## config.mk

```make
export PLATFORM = asap7
export DESIGN_NAME = munch_gamma_pipe
export DESIGN_NICKNAME = d
export VERILOG_FILES = /design/src/rtl/munch_pkg.sv /design/src/rtl/munch_level_scale.sv /design/src/rtl/munch_gamma_pipe.sv
export SDC_FILE = /design/constraint.sdc
export NUM_CORES = 1
export LEC_CHECK = 0
export CAP_MARGIN = 20
export CORE_ASPECT_RATIO = 1.25
export CORE_MARGIN = 1
export CORE_UTILIZATION = 45
export CORNER = WC
export CTS_CLUSTER_SIZE = 24
export DETAILED_ROUTE_END_ITERATION = 12
export DONT_BUFFER_PORTS = 1
export GPL_ROUTABILITY_DRIVEN = 0
export GPL_TIMING_DRIVEN = 0
export SYNTH_ARGS = -nofsm -noshare
export SYNTH_HDL_FRONTEND = slang
export SYNTH_SLANG_ARGS = --single-unit
```

## constraint.sdc

```tcl
# times in ps, capacitances in fF
create_clock -name clk -period 1370 [get_ports clk]
set_clock_uncertainty 15 [all_clocks]
set_input_delay 68.5 -clock clk [delete_from_list [all_inputs] [get_ports clk]]
set_output_delay 68.5 -clock clk [all_outputs]
set_load 5 [all_outputs]
```

## src/rtl/munch_pkg.sv

```systemverilog
// Shared definitions for the munch gamma pixel pipe: curve encodings and a bit-reverse helper.
// Pure declarations; no latency, no flow control.
package munch_pkg;

    localparam logic [1:0] MODE_LIN  = 2'd0;
    localparam logic [1:0] MODE_SQR  = 2'd1;
    localparam logic [1:0] MODE_CUBE = 2'd2;
    localparam logic [1:0] MODE_INV  = 2'd3;

    localparam int BITREV_MAX_W = 32;

    // Reverses the low w bits of v; bits at and above w come back as zero.
    function automatic logic [BITREV_MAX_W-1:0] bit_rev(input logic [BITREV_MAX_W-1:0] v,
                                                        input int w);
        logic [BITREV_MAX_W-1:0] r;
        r = '0;
        for (int i = 0; i < BITREV_MAX_W; i++) begin
            for (int j = 0; j < BITREV_MAX_W; j++) begin
                if ((i < w) && (j == w - 1 - i)) begin
                    r[i] = v[j];
                end
            end
        end
        return r;
    endfunction

endpackage

```

## src/rtl/munch_level_scale.sv

```systemverilog
// Per-channel transfer curve and PWM compare: square, cube, select, then level > cmp.
// Latency 2 cycles from the stage-1 registers; no backpressure, o_lit holds unless i_load.
module munch_level_scale
    import munch_pkg::*;
#(
    parameter int unsigned DEPTH = 8
) (
    input  logic             clk,
    input  logic             resetn,
    input  logic [DEPTH-1:0] i_level,
    input  logic [DEPTH-1:0] i_cmp,
    input  logic [1:0]       i_mode,
    input  logic             i_load,
    output logic             o_lit
);

    logic [2*DEPTH-1:0] w_sq_prod;
    logic [2*DEPTH-1:0] w_cube_prod;
    logic [DEPTH-1:0]   w_cube;
    logic [DEPTH-1:0]   w_sel;

    logic [DEPTH-1:0]   r_level2;
    logic [DEPTH-1:0]   r_sq2;
    logic [DEPTH-1:0]   r_cmp2;
    logic [1:0]         r_mode2;
    logic               r_lit;

    assign w_sq_prod = {{DEPTH{1'b0}}, i_level} * {{DEPTH{1'b0}}, i_level};

    always_ff @(posedge clk) begin
        r_level2 <= i_level;
        r_sq2    <= w_sq_prod[2*DEPTH-1:DEPTH];
        r_cmp2   <= i_cmp;
        r_mode2  <= i_mode;
    end

    assign w_cube_prod = {{DEPTH{1'b0}}, r_sq2} * {{DEPTH{1'b0}}, r_level2};
    assign w_cube      = w_cube_prod[2*DEPTH-1:DEPTH];

    always_comb begin
        w_sel = r_level2;
        case (r_mode2)
            MODE_LIN:  w_sel = r_level2;
            MODE_SQR:  w_sel = r_sq2;
            MODE_CUBE: w_sel = w_cube;
            MODE_INV:  w_sel = ~r_level2;
            default:   w_sel = r_level2;
        endcase
    end

    // i_load is the stage-2 valid, so idle cycles leave the last PWM bit in place.
    always_ff @(posedge clk) begin
        if (!resetn) begin
            r_lit <= 1'b0;
        end else if (i_load) begin
            r_lit <= (w_sel > r_cmp2);
        end
    end

    assign o_lit = r_lit;

endmodule

```

## src/rtl/munch_gamma_pipe.sv

```systemverilog
// Munch XOR pattern -> per-channel gamma-curved level -> PWM rgb bits for the panel shifter.
// Latency exactly 3 cycles; no backpressure, stages advance every cycle.
module munch_gamma_pipe
    import munch_pkg::*;
#(
    parameter int unsigned DEPTH       = 8,
    parameter int unsigned CHANNELS    = 3,
    parameter int unsigned XY_W        = 6,
    parameter int unsigned FRAME_W     = 13,
    parameter int unsigned SPEED_SHIFT = 2,
    parameter int unsigned CH_OFFSET   = 21,
    parameter logic [1:0]  RESET_MODE  = 2'd0
) (
    input  logic                clk,
    input  logic                resetn,
    input  logic                in_valid,
    input  logic [FRAME_W-1:0]  frame,
    input  logic [DEPTH-1:0]    subframe,
    input  logic [XY_W-1:0]     x,
    input  logic [XY_W-1:0]     y,
    input  logic [1:0]          mode_req,
    output logic                out_valid,
    output logic [CHANNELS-1:0] rgb,
    output logic [1:0]          mode_active
);

    logic [XY_W-1:0]     w_z;
    logic                w_latch;
    logic [1:0]          w_mode;
    logic [DEPTH-1:0]    w_cmp;
    logic [CHANNELS-1:0] w_lit;

    logic [1:0]          r_mode_active;
    logic                r_vld1;
    logic                r_vld2;
    logic                r_vld3;
    logic [DEPTH-1:0]    r_cmp1;
    logic [1:0]          r_mode1;

    assign w_z     = x ^ y ^ frame[SPEED_SHIFT +: XY_W];
    assign w_latch = in_valid && (x == '0) && (y == '0) && (subframe == '0);
    // The latching pixel itself already renders with the requested curve.
    assign w_mode  = w_latch ? mode_req : r_mode_active;
    assign w_cmp   = DEPTH'(bit_rev(BITREV_MAX_W'(subframe), int'(DEPTH)));

    always_ff @(posedge clk) begin
        if (!resetn) begin
            r_mode_active <= RESET_MODE;
            r_vld1        <= 1'b0;
            r_vld2        <= 1'b0;
            r_vld3        <= 1'b0;
        end else begin
            if (w_latch) begin
                r_mode_active <= mode_req;
            end
            r_vld1 <= in_valid;
            r_vld2 <= r_vld1;
            r_vld3 <= r_vld2;
        end
    end

    always_ff @(posedge clk) begin
        r_cmp1  <= w_cmp;
        r_mode1 <= w_mode;
    end

    for (genvar c = 0; c < int'(CHANNELS); c++) begin : g_ch
        localparam int unsigned OFF_RAW = (c * CH_OFFSET) % (1 << XY_W);
        localparam logic [XY_W-1:0] OFF = XY_W'(OFF_RAW);

        logic [XY_W-1:0]  w_zc;
        logic [DEPTH-1:0] w_lvl;
        logic [DEPTH-1:0] r_lvl1;

        assign w_zc = w_z + OFF;

        if (XY_W >= DEPTH) begin : g_trunc
            assign w_lvl = w_zc[XY_W-1 -: DEPTH];
        end else begin : g_pad
            assign w_lvl = {w_zc, {(DEPTH-XY_W){1'b0}}};
        end

        always_ff @(posedge clk) begin
            r_lvl1 <= w_lvl;
        end

        munch_level_scale #(
            .DEPTH (DEPTH)
        ) u_scale (
            .clk     (clk),
            .resetn  (resetn),
            .i_level (r_lvl1),
            .i_cmp   (r_cmp1),
            .i_mode  (r_mode1),
            .i_load  (r_vld2),
            .o_lit   (w_lit[c])
        );
    end

    assign out_valid   = r_vld3;
    assign rgb         = w_lit;
    assign mode_active = r_mode_active;

endmodule
```

Word-level counts from Yosys, hierarchy flattened
Index checks and enable logic that the tools add are counted.

storage, ports and cells
  bits in registers = 88
  input bits = 38
  output and inout bits = 6
  logic and storage cells = 50

operators by class
  add/sub/neg operators = 2
  $mul = 6
  magnitude comparators = 3
  equality and inequality tests = 3
  mux-type cells = 4
  bitwise operators = 5
  reduce and logical (&&, ||, !) cells = 7

operator list
  kind                                                                   count
  8-bit case mux with 4 select lines                                     3
  8-bit by 6-bit multiplier with 14-bit output                           3
  6-bit by 6-bit multiplier with 12-bit output                           3
  8-bit > comparator                                                     3
  8-bit inverter                                                         3
  6-bit zero test                                                        2
  6-bit bitwise XOR                                                      2
  8-bit zero test                                                        1
  6-bit by 5-bit adder with 6-bit output, second input constant          1
  6-bit adder, second input constant                                     1
  2-bit equality test, second input constant                             2
  1-bit logical AND                                                      3
  2-bit by 1-bit equality test with 1-bit output, second input constant  1
  2-bit zero test                                                        1
  2-bit 2-to-1 mux                                                       1

Longest topological paths before layout
Gate-level depths: netlist (run 1).

  depth in word-level cells = 5
  gate-level depth with buffers = 22
  depth with buffers taken out = 19

Modules after synthesis
From an unflattened synthesis (run 1), not the netlist that was laid out.

second synthesis, totals
  cell total of the unflattened synthesis = 1,910
  area total of the unflattened synthesis = 222.374 um^2

modules (own cells, without submodules)
  module                                times used  cells an instance  area each (um^2)  sequential area each (um^2)
  munch_level_scale at g_ch[1].u_scale  1           606                69.897            7.873
  munch_level_scale at g_ch[2].u_scale  1           597                68.555            7.873
  munch_level_scale at g_ch[0].u_scale  1           580                65.843            7.873
  munch_gamma_pipe                      1           127                18.079            9.331

Worst setup path before layout (run 1)
OpenSTA, ideal clock, no wires.

  path type = flip-flop to flip-flop
  start = reg g_ch[1].u_scale.r_level2[5]
  end = reg g_ch[1].u_scale.r_lit
  library setup time = 29.9 ps
  data arrival time = 1,092.5 ps
  data required time = 1,325.1 ps
  path slack = 232.5 ps
  stages on the path, launching flop included = 21
  buffers on the path = 2
  clock period less this slack = 1,137.5 ps
  path through = DFFHQNx1 -> BUFx2 -> BUFx2 -> NOR2x1 -> FAx1 -> INVx1 -> FAx1 -> INVx1 -> FAx1 -> NOR2x1 -> OR3x1 -> AO211x2 -> AO32x1 -> AO21x1 -> OA211x2 -> AO221x1 -> XNOR2x2 -> AO221x1 -> XNOR2x2 -> OR4x1 -> AOI22x1

between the ends
  longest elaborated chain between the ends = 3
  elaborated cells on any way between the ends = 4
  those cells by class = mul (1); order compare (1); mux (1); bitwise (1)

ends and longest elaborated chain
  element                                                                                line                                              RTL
  start, declared                                                                        munch_level_scale.sv:22                           logic [DEPTH-1:0] r_level2;
  start signal, assigned                                                                 munch_level_scale.sv:31                           r_level2 <= i_level;
  8-bit by 6-bit multiplier with 14-bit output / 8-bit inverter (equally long branches)  munch_level_scale.sv:37, munch_level_scale.sv:46
  8-bit case mux with 4 select lines *                                                   munch_level_scale.sv:42                           case (r_mode2)
  8-bit > comparator *                                                                   munch_level_scale.sv:56                           r_lit <= (w_sel > r_cmp2);
  end signal, assigned                                                                   munch_level_scale.sv:56
  end, declared                                                                          munch_level_scale.sv:26                           logic r_lit;

Mark *: on every way between the ends. The rest lies on a longest branch, timed or not.
A chain may end at the register's enable or synchronous reset.

Worst setup path after layout (run 1)
Ends and elaborated chain as after synthesis.

==> run summary, run 1 <==
number of buffers created by CTS = 9
TritonCTS clock tree = built
Syn Std Cell Area = 140 um2
Die Span Y = 21.7 um
Critical-path top delay cell = FAx1
CTS Sinks = 86
Worst setup EP type = register
Post-CTS Resized = 0
# setup viols final = 0
Layout fillers = 1652
vias in the first global route = 9082
fin worst setup slack = 142 ps
total gr overflow = 0
pre-CTS setup slack = 140 ps
maxcap violations = 0
final cycle utilization of the critical path = 0.897
via count = 9455
Yosys top cell by area = DFFHQNx1
crit path kind = reg2reg
Synth-to-Final Area Change = 7.41%
fin crit period = 1228 ps
Worst-Margin Slew = 230 ps
HP Class = in2reg
crit path DAT = 1291 ps
final setup TNS = 0 ps
Critical Path Max Stage Delay = 171 ps
row count = 72
fraction of registers with async set/reset = 0
largest fanout on the critical path = 10
Seq/Total Area, Yosys = 0.179
pins over their slew limit = 0
DR iter-0 viols = 142
Die Wd = 17.8 um
synth top area cells = DFFHQNx1 (18%), FAx1 (10%), XNOR2x2 (10%)
n_diodes = 0
most frequent cell after synthesis = INVx1
final net count = 1353
Ys Warns = 1
delay-heaviest family, CP = compound AO/OA/AOI/OAI gates
share of cells above drive strength 1 = 0.403
IO Pins = 44
Tot GR Track Use = 0.0845
FMAX = 0.814 GHz
vias per cell = 6.79
port bufs = 0
Hold Vio Cnt, Final = 0
clock buffer depth = 2
hold_buf cts = 44
RSZ-0062 raised after global routing = no
first-pass GRT wire length = 4320 um
synthesized flop and latch total = 86
critical path required time = 1433 ps
CORE AREA = 305 um2
syn nets = 1294
drt pass-1 iters = 4
pin count of the biggest net entering global routing = 15
cell count after synthesis = 1185
die area = 386 um2
Mean Syn Cell Area = 0.118 um2
H-tree depth = 3
routed length per placed instance = 1.91 um
remaining routing DRC violations = 0
Yosys top cell area share = 0.179
outcome = finished clean
leading cell types by count after synthesis = INVx1 (170), NOR2x1 (145), XNOR2x2 (88)
Detail Placement HPWL = 2090 um
Worst slew margin = 0.282
Setup Fix Bufs, Post-CTS = 0
CTS root buffer = BUFx4
critical path startpoint category = register
worst skew pair latency = 98 ps
worst path cell trace = BUFx2 -> BUFx2 -> NOR2x1 -> FAx1 -> INVx1 -> FAx1 -> INVx1 -> FAx1 -> NOR2x1 -> OR3x1 -> AO211x2 -> AO32x1 -> AO21x1 -> OA211x2 -> AO221x1 -> XNOR2x2 -> AO221x1 -> XNOR2x2 -> OR4x1 -> AOI22x1
Cell variety after synth = 40
drt total wl = 2650 um
Post-DRT Antenna Nets = 0
Most Frequent Cell on Critical Path = FAx1
Post-synth top flop = DFFHQNx1
Worst Path Buf+Inv = 4
Starting Density = 0.458
CTS clock-pin slew for the worst setup and hold paths = 42 ps
## stage by stage
stage | area [um2] | instances | hold slack (ps) | util
2_1_floorplan | 140 | 1185 | 37.5 | -
3_3_place_gp | 144 | 1329 | 37.6 | 0.472
3_5_place_dp | 144 | 1329 | 37.6 | 0.472
4_1_cts | 150 | 1389 | 0.130 | 0.491
5_1_grt | 150 | 1393 | 1.21 | 0.492
6_report | 150 | 1393 | 4.76 | 0.492
## state kept, by name, summed over array words and instances (netlist names)
name,count
g_ch.u_scale.r_sq2,24
g_ch.r_lvl1,17
g_ch.u_scale.r_level2,17
g_ch.u_scale.r_cmp2,8
r_cmp1,8
g_ch.u_scale.o_lit,3
g_ch.u_scale.r_mode2,2
mode_active,2
r_mode1,2
out_valid,1
r_vld1,1
r_vld2,1
## tightest hold or removal path, delay by kind of cell
kind / cells / cell delay, ps
buffers and inverters: 2 / 59
AND/OR/NAND/NOR: 1 / 16
## cells in the final DEF, fill, tap and decap left out, types with 3 or more instances in the layout
cell,n
BUFx6f,3
OA21x2,43
NAND2x1,44
NOR3x1,6
AO31x2,5
XNOR2x2,88
BUFx2,123
AND2x2,43
AO22x1,3
OA22x2,5
INVx1,170
AND4x1,11
XNOR2x1,4
XOR2x2,36
BUFx3,6
AND3x1,27
OR5x1,7
NOR2x1,145
OR3x1,45
OA211x2,20
BUFx4f,3
AOI21x1,16
AO221x1,11
OR2x2,65
AOI211x1,8
FAx1,71
AO21x1,46
AO32x1,10
OAI21x1,14
DFFHQNx1,86
MAJx2,40
OR4x1,16
BUFx4,9
AO211x2,5
## area by class of cell
| type | instances | area, um2 | share of cell area |
|---|---|---|---|
| flip-flops and latches | 86 | 25.1 | 0.167 |
| multi-input cells | 843 | 100 | 0.669 |
| repair buffers | 48 | 3.50 | 0.0233 |
| inverters | 170 | 7.44 | 0.0495 |
| well taps | 144 | 4.20 | 0.0280 |
| clock inverters | 1 | 0.321 | 0.00214 |
| plain buffers | 86 | 6.90 | 0.0459 |
| clock buffers | 15 | 2.35 | 0.0156 |
## kinds of logic (layout without fill, tap and decap cells)
logic type      Yosys count  in the layout  share of synthesized area
fa+ha+maj               111            111                      0.141
compound gates          193            193                      0.165
simple gates            411            411                      0.265
flops                    86             86                      0.179
buf+inv                 256            320                      0.102
xor+xnor                128            128                      0.147
## routing by layer
metal | wire length [um] | GRT usage | up-vias
M7 | 0 | 0 | -
M2 | 1040 | 0.188 | 5342
M6 | 0 | 0 | 0
M1 | - | - | 3762
M5 | 34 | 0.0150 | 0
M4 | 160 | 0.0166 | 22
M3 | 1420 | 0.187 | 329
## worst paths after layout
| kind | startpoint | endpoint | slack [ps] | cells after the start |
|---|---|---|---|---|
| max reg2reg | g_ch[1].u_scale.r_level2[5]$_DFF_P_ | g_ch[1].u_scale.o_lit$_SDFFE_PN0P_ | 142 | 20 |
| min | resetn | r_vld2$_SDFF_PN0_ | 5 | 3 |
| min reg2reg | r_cmp1[6]$_DFF_P_ | g_ch[1].u_scale.r_cmp2[6]$_DFF_P_ | 42 | 1 |
| max | g_ch[1].u_scale.r_level2[5]$_DFF_P_ | g_ch[1].u_scale.o_lit$_SDFFE_PN0P_ | 142 | 20 |
Power of run 1 is not shown: default switching activity piles up to over one toggle a cycle in this logic, so the estimate is an artifact.
==> inputs of run 2 (changes only) <==
ABC_AREA = 1   (was unset)
==> run 2 against run 1 <==
  * Final cell count is 5.4% higher
  * Wire length down 6.0%
  * Synthesized area is 0.13% higher
  * Count of clock-buffer cells in the layout decreased by 1
  * Cell area decreased by 0.22%
  * Global-route usage decreased by 0.32 points
  * Highest routed layer unchanged
==> run summary, run 2 <==
outcome = finished clean (unchanged)
Starting Density = 0.458 (about the same)
Die Wd = 17.8 um (about the same)
Detail Placement HPWL = 2100 um (was 2090 um)
compound-cell area share of the yosys netlist = 0.208 (was 0.165)
number of buffers created by CTS = 9 (unchanged)
RSZ-0062 raised after global routing = no (unchanged)
drt total wl = 2490 um (was 2650 um)
critical path startpoint category = register (unchanged)
Top Registers = g_ch.u_scale.r_sq2: 24 flops, g_ch.r_lvl1: 17 flops, g_ch.u_scale.r_level2: 17 flops (unchanged)
Post-DRT Antenna Nets = 0 (unchanged)
pins over their slew limit = 0 (unchanged)
commonest cells after routing, fill and taps aside = INVx1 (253), NOR2x1 (202), BUFx2 (101), DFFHQNx1 (86), AOI21x1 (81) (was INVx1 (170), NOR2x1 (145), BUFx2 (123), XNOR2x2 (88), DFFHQNx1 (86))
share of cells above drive strength 1 = 0.276 (was 0.403)
final setup TNS = 0 ps (unchanged)
final cycle utilization of the critical path = 0.781 (was 0.897)
Worst-Margin Slew = 231 ps (was 230 ps)
n_diodes = 0 (unchanged)
final net count = 1428 (was 1353)
H-tree depth = 3 (unchanged)
Die Span Y = 21.7 um (about the same)
CTS clock-pin slew for the worst setup and hold paths = 39 ps (was 42 ps)
reg2reg start = g_ch[1].u_scale.r_level2[4]$_DFF_P_ (was g_ch[1].u_scale.r_level2[5]$_DFF_P_)
maxcap violations = 0 (unchanged)
vias per cell = 6.35 (was 6.79)
Mean Syn Cell Area = 0.111 um2 (was 0.118 um2)
area share of fa/ha/maj cells after synthesis = 0.112 (was 0.141)
fin crit period = 1070 ps (was 1228 ps)
Seq/Total Area, Yosys = 0.179 (about the same)
pin count of the biggest net entering global routing = 15 (unchanged)
HP Class = in2reg (unchanged)
Simple-Gate Fraction of Synth Area = 0.271 (was 0.265)
total gr overflow = 0 (unchanged)
synth top area cells = DFFHQNx1 (18%), NOR2x1 (13%), FAx1 (10%) (was DFFHQNx1 (18%), FAx1 (10%), XNOR2x2 (10%))
first-pass GRT wire length = 4180 um (was 4320 um)
Worst setup EP type = register (unchanged)
worst-case reg-to-reg path depth = 26 (was 20)
Yosys top cell by area = DFFHQNx1 (unchanged)
row count = 72 (unchanged)
IO Pins = 44 (unchanged)
main combinational cell family by area after synthesis = simple AND/OR/NAND/NOR gates (unchanged)
CTS Sinks = 86 (unchanged)
Ys Warns = 1 (unchanged)
port bufs = 0 (unchanged)
crit path kind = reg2reg (unchanged)
Reg2Reg Setup Slack = 300 ps (was 142 ps)
vias in the first global route = 9174 (was 9082)
Cell variety after synth = 40 (unchanged)
die area = 386 um2 (about the same)
routed length per placed instance = 1.70 um (was 1.91 um)
Biggest register = g_ch.u_scale.r_sq2 (unchanged)
post-synthesis xor/xnor area fraction = 0.115 (was 0.147)
DR iter-0 viols = 127 (was 142)
Worst slew margin = 0.279 (was 0.282)
Synth-to-Final Area Change = 7.04% (was 7.41%)
Post-synth top flop = DFFHQNx1 (unchanged)
largest fanout on the critical path = 10 (unchanged)
Crit Reg-Reg Endpoint = g_ch[1].u_scale.o_lit$_SDFFE_PN0P_ (unchanged)
FMAX = 0.935 GHz (was 0.814 GHz)
most common cell after layout, fill and taps aside = INVx1 (unchanged)
Hold Vio Cnt, Final = 0 (unchanged)
worst skew pair latency = 97 ps (was 98 ps)
max FFs per register = 24 (unchanged)
drt pass-1 iters = 4 (unchanged)
Setup Fix Bufs, Post-CTS = 0 (unchanged)
Worst setup startpoint = g_ch[1].u_scale.r_level2[4]$_DFF_P_ (was g_ch[1].u_scale.r_level2[5]$_DFF_P_)
most frequent cell after synthesis = INVx1 (unchanged)
crit path DAT = 1130 ps (was 1291 ps)
CORE AREA = 305 um2 (unchanged)
Syn Std Cell Area = 140 um2 (about the same)
# setup viols final = 0 (unchanged)
fraction of registers with async set/reset = 0 (unchanged)
syn nets = 1367 (was 1294)
Yosys top cell area share = 0.179 (about the same)
via count = 9323 (was 9455)
TritonCTS clock tree = built (unchanged)
CTS root buffer = BUFx4 (unchanged)
cell count after synthesis = 1258 (was 1185)
remaining routing DRC violations = 0 (unchanged)
end of the critical path = g_ch[1].u_scale.o_lit$_SDFFE_PN0P_ (unchanged)
Tot GR Track Use = 0.0813 (was 0.0845)
critical path required time = 1430 ps (was 1433 ps)
Post-CTS Resized = 0 (unchanged)
clock buffer depth = 2 (unchanged)
synthesized flop and latch total = 86 (unchanged)
leading cell types by count after synthesis = INVx1 (253), NOR2x1 (202), DFFHQNx1 (86) (was INVx1 (170), NOR2x1 (145), XNOR2x2 (88))
run 2: changes by cell type after synthesis, moves of 33 or more:
cell and delta:
NOR2x1 +57, OR3x1 -38, AOI21x1 +65, XNOR2x2 -67, XOR2x2 +42, NAND2x1 +33
OAI21x1 +56, OR2x2 -46, INVx1 +83
run 2: what timing repair did:
item | in CTS | in global routing
hold buffers | 43 | 7
setup endpoints to repair | 0 | 0
hold endpoints to repair | 26 | 7
run 2: per-stage QoR:
stage / hold slack, ps / setup WS [ps] / cell area, um2 / utilization / std cells
final: 7.43 / 300 / 150 / 0.491 / 1468
after global routing: 1.01 / 223 / 150 / 0.491 / 1468
after CTS: 0.890 / 294 / 149 / 0.489 / 1461
after detailed placement: 37.6 / 297 / 144 / 0.472 / 1402
after global placement: 37.6 / 314 / 144 / 0.472 / 1402
after floorplan: 37.5 / 388 / 140 / - / 1258
run 2: logic make-up after synthesis:
logic type | after synthesis
simple gates | 415
buf+inv | 320
compound gates | 257
xor+xnor | 100
flops | 86
fa+ha+maj | 80
run 2: how the worst min path moves through the flow:
stage | start | to | slack (ps) | cells after the start
2_1_floorplan | subframe[7] | r_cmp1[0]$_DFF_P_ | 37 | 0
3_3_place_gp | subframe[4] | r_cmp1[3]$_DFF_P_ | 38 | 0
5_1_grt | frame[2] | g_ch[1].r_lvl1[2]$_DFF_P_ | 1 | 2
4_1_cts | subframe[1] | r_cmp1[6]$_DFF_P_ | 0.9 | 3
6_report | frame[2] | g_ch[2].r_lvl1[2]$_DFF_P_ | 7 | 3
3_5_place_dp | subframe[1] | r_cmp1[6]$_DFF_P_ | 38 | 0
run 2: worst max-delay path: stages, from the launching register on:
cell and delay, ps:
DFFHQNx1 99, BUFx2 71, NOR2x1 41, FAx1 63, INVx1 26, FAx1 63
INVx1 30, FAx1 86, NOR2x1 44, INVx1 34, AND3x1 45, NAND2x1 20
INVx1 20, OAI21x1 24, NAND2x1 36, AO21x1 44, NAND2x1 29, NAND2x1 35
AND2x2 41, OAI21x1 21, NAND2x1 36, OAI21x1 24, NOR2x1 22, NAND2x1 17
OAI21x1 22, NAND2x1 18, AOI21x1 18
run 2: final cells by class:
cell class	instances	area, um2
inverter	257	11.3
buffer	63	4.93
fill	1692	156
clock buffer	14	1.78
sequential	86	25.1
tap	144	4.20
timing repair buffer	50	3.65
clock inverter	2	0.233
multi-input combinational	852	98.7
run 2: per-layer routing:
layer  global-route usage  routed length, um
M7                      0                  0
M3                  0.185               1370
M5                 0.0203                 55
M4                 0.0138                127
M6                      0                  0
M2                  0.171                943
Power of run 2 is left out for the same reason.
==> inputs of run 3 (changes only) <==
ABC_AREA = 0   (was 1)
clock period = 1045 ps   (was 1370 ps; I/O delays follow)
==> run 3 against run 2 <==
  * The flow now finishes with violations (negative setup slack)
  * Non-clock buffer count up 86
  * Count of clock-buffer cells in the layout down 3
  * Flip-flop and latch count unchanged
  * First-iteration DRC count up 45%
  * Hold slack better by 6.2 ps
  * Critical path depth down 5
  * Register-to-register slack worse by 330 ps
  * Critical endpoint is now g_ch[0].u_scale.o_lit$_SDFFE_PN0P_
==> run summary, run 3 (synthesis gave the netlist of run 1 again) <==
# setup viols final = 2 (was 0)
RSZ-0062 raised after global routing = yes (was no)
Critical-path top delay cell = FAx1 (was DFFHQNx1)
Die Wd = 17.8 um (about the same)
reg2reg start = g_ch[2].u_scale.r_level2[2]$_DFF_P_ (was g_ch[1].u_scale.r_level2[4]$_DFF_P_)
worst skew pair latency = 99 ps (was 97 ps)
drt total wl = 2670 um (was 2490 um)
delay-heaviest family, CP = adder cells (was simple AND/OR/NAND/NOR gates)
placed cell count = 1329 (was 1402)
total gr overflow = 0 (unchanged)
Tot GR Track Use = 0.0857 (was 0.0813)
vias in the first global route = 9213 (was 9174)
vias per cell = 6.59 (was 6.35)
fin crit period = 1070 ps (about the same)
die area = 386 um2 (about the same)
critical path required time = 1129 ps (was 1430 ps)
largest fanout on the critical path = 5 (was 10)
Biggest register = g_ch.u_scale.r_sq2 (unchanged)
clock buffer depth = 2 (unchanged)
CTS Sinks = 86 (unchanged)
Detail Placement HPWL = 2050 um (was 2100 um)
H-tree depth = 3 (unchanged)
Layout fillers = 1621 (was 1692)
HP Class = in2reg (unchanged)
Worst setup EP type = register (unchanged)
Worst-Margin Slew = 196 ps (was 231 ps)
Reg2Reg Setup Slack = -25 ps (was 300 ps)
pre-CTS setup slack = -126 ps (was 297 ps)
first-pass GRT wire length = 4370 um (was 4180 um)
Synth-to-Final Area Change = 11.6% (was 7.04%)
row count = 72 (unchanged)
CORE AREA = 305 um2 (unchanged)
pin count of the biggest net entering global routing = 16 (was 15)
crit path DAT = 1154 ps (was 1130 ps)
Min-Delay Path Depth = 3 (unchanged)
violated checks = negative setup slack
Hold Vio Cnt, Final = 0 (unchanged)
port bufs = 0 (unchanged)
commonest cells after routing, fill and taps aside = INVx1 (170), BUFx2 (158), NOR2x1 (135), XNOR2x2 (88), DFFHQNx1 (86) (was INVx1 (253), NOR2x1 (202), BUFx2 (101), DFFHQNx1 (86), AOI21x1 (81))
fin worst setup slack = -25.1 ps (was 300 ps)
DR iter-0 viols = 184 (was 127)
Worst Hold Endpoint = g_ch[1].r_lvl1[3]$_DFF_P_ (was g_ch[2].r_lvl1[2]$_DFF_P_)
maxcap violations = 0 (unchanged)
IO Pins = 44 (unchanged)
Starting Density = 0.458 (about the same)
via count = 9614 (was 9323)
FMAX = 0.934 GHz (was 0.935 GHz)
worst-case reg-to-reg path depth = 21 (was 26)
TritonCTS clock tree = built (unchanged)
most common cell after layout, fill and taps aside = INVx1 (unchanged)
Worst setup startpoint = g_ch[2].u_scale.r_level2[2]$_DFF_P_ (was g_ch[1].u_scale.r_level2[4]$_DFF_P_)
drt pass-1 iters = 4 (unchanged)
n_diodes = 0 (unchanged)
crit path kind = reg2reg (unchanged)
Die Span Y = 21.7 um (about the same)
final cycle utilization of the critical path = 1.02 (was 0.781)
Critical Path Max Stage Delay = 104 ps (was 99 ps)
final net count = 1418 (was 1428)
Final Core Density = 0.511 (was 0.491)
Post-DRT Antenna Nets = 0 (unchanged)
CTS clock-pin slew for the worst setup and hold paths = 42 ps (was 39 ps)
outcome = finished, violations left (was finished clean)
remaining routing DRC violations = 0 (unchanged)
HP Start = y[0] (was frame[2])
worst path cell trace = BUFx6f -> BUFx12f -> NOR2x2 -> FAx1 -> INVx1 -> FAx1 -> INVx1 -> FAx1 -> AO21x1 -> OAI21x1 -> FAx1 -> XOR2x2 -> XNOR2x2 -> AO21x1 -> MAJx2 -> MAJx2 -> MAJx2 -> MAJx2 -> OA222x2 -> AO221x1 -> AO32x1
Worst slew margin = 0.386 (was 0.279)
share of cells above drive strength 1 = 0.440 (was 0.276)
Crit Reg-Reg Endpoint = g_ch[0].u_scale.o_lit$_SDFFE_PN0P_ (was g_ch[1].u_scale.o_lit$_SDFFE_PN0P_)
number of buffers created by CTS = 9 (unchanged)
Top Registers = g_ch.u_scale.r_sq2: 24 flops, g_ch.r_lvl1: 17 flops, g_ch.u_scale.r_level2: 17 flops (unchanged)
max FFs per register = 24 (unchanged)
CTS root buffer = BUFx4 (unchanged)
Worst Path Buf+Inv = 4 (was 5)
final std cells w/o fill = 1458 (was 1468)
pins over their slew limit = 0 (unchanged)
critical path startpoint category = register (unchanged)
routed length per placed instance = 1.83 um (was 1.70 um)
-- run 3: cell count changes in the layout (fill, tap and decap cells not counted), moves of 33 or more --
| cell | before | now |
|---|---|---|
| AOI21x1 | 81 | 16 |
| BUFx2 | 101 | 158 |
| INVx1 | 253 | 170 |
| NAND2x1 | 77 | 44 |
| NOR2x1 | 202 | 135 |
| OAI21x1 | 70 | 14 |
| OR2x2 | 19 | 65 |
| OR3x1 | 7 | 45 |
| XNOR2x2 | 21 | 88 |
| XOR2x2 | 78 | 36 |
-- run 3: how the worst max path moves through the flow --
stage / slack [ps] / endpoint / cells after the start
2_1_floorplan: -52 / g_ch[1].u_scale.o_lit$_SDFFE_PN0P_ / 20
3_3_place_gp: -126 / g_ch[1].u_scale.o_lit$_SDFFE_PN0P_ / 19
3_5_place_dp: -126 / g_ch[1].u_scale.o_lit$_SDFFE_PN0P_ / 19
4_1_cts: -21 / g_ch[1].u_scale.o_lit$_SDFFE_PN0P_ / 21
5_1_grt: -61 / g_ch[1].u_scale.o_lit$_SDFFE_PN0P_ / 21
6_report: -25 / g_ch[0].u_scale.o_lit$_SDFFE_PN0P_ / 21
-- run 3: through the flow --
step                hold WS (ps)  setup TNS [ps]  instance area [um2]
finish                      13.7           -45.3                  156
CTS                        0.487           -36.0                  154
detailed placement          21.3            -296                  145
floorplan                   21.2           -61.0                  141
global placement            21.3            -275                  145
global route                1.45            -118                  156
-- run 3: worst register-to-register path, delay by kind of cell (launching register included) --
| kind | cells | stage delay, ps |
|---|---|---|
| xor+xnor | 2 | 112 |
| flops | 1 | 86 |
| simple gates | 1 | 22 |
| fa+ha+maj | 8 | 443 |
| buf+inv | 4 | 122 |
| compound gates | 6 | 270 |
-- run 3: layer usage --
metal,vias to the layer above,GRT usage,wire length (um)
M7,-,0,0
M6,0,0,0
M5,0,0.0196,50
M4,31,0.0189,177
M3,333,0.184,1400
M2,5356,0.191,1040
M1,3894,-,-
-- run 3: area by class of cell --
class,instances,area [um2],area share
clock buffer,11,1.11,0.00710
buffer,85,8.05,0.0516
inverter,170,7.44,0.0476
tap,144,4.20,0.0269
sequential,86,25.1,0.161
multi-input combinational,843,101,0.647
timing repair buffer,114,8.46,0.0542
clock inverter,5,0.714,0.00458
-- run 3: timing repair --
action,CTS,global route
endpoints found under the hold margin,31,1
endpoints found under the setup margin,3,3
setup buffers,38,15
gates resized for setup,18,15
gates cloned,1,0
pin swaps,35,39
hold buffers,59,1
Power of run 3 is left out for the same reason.
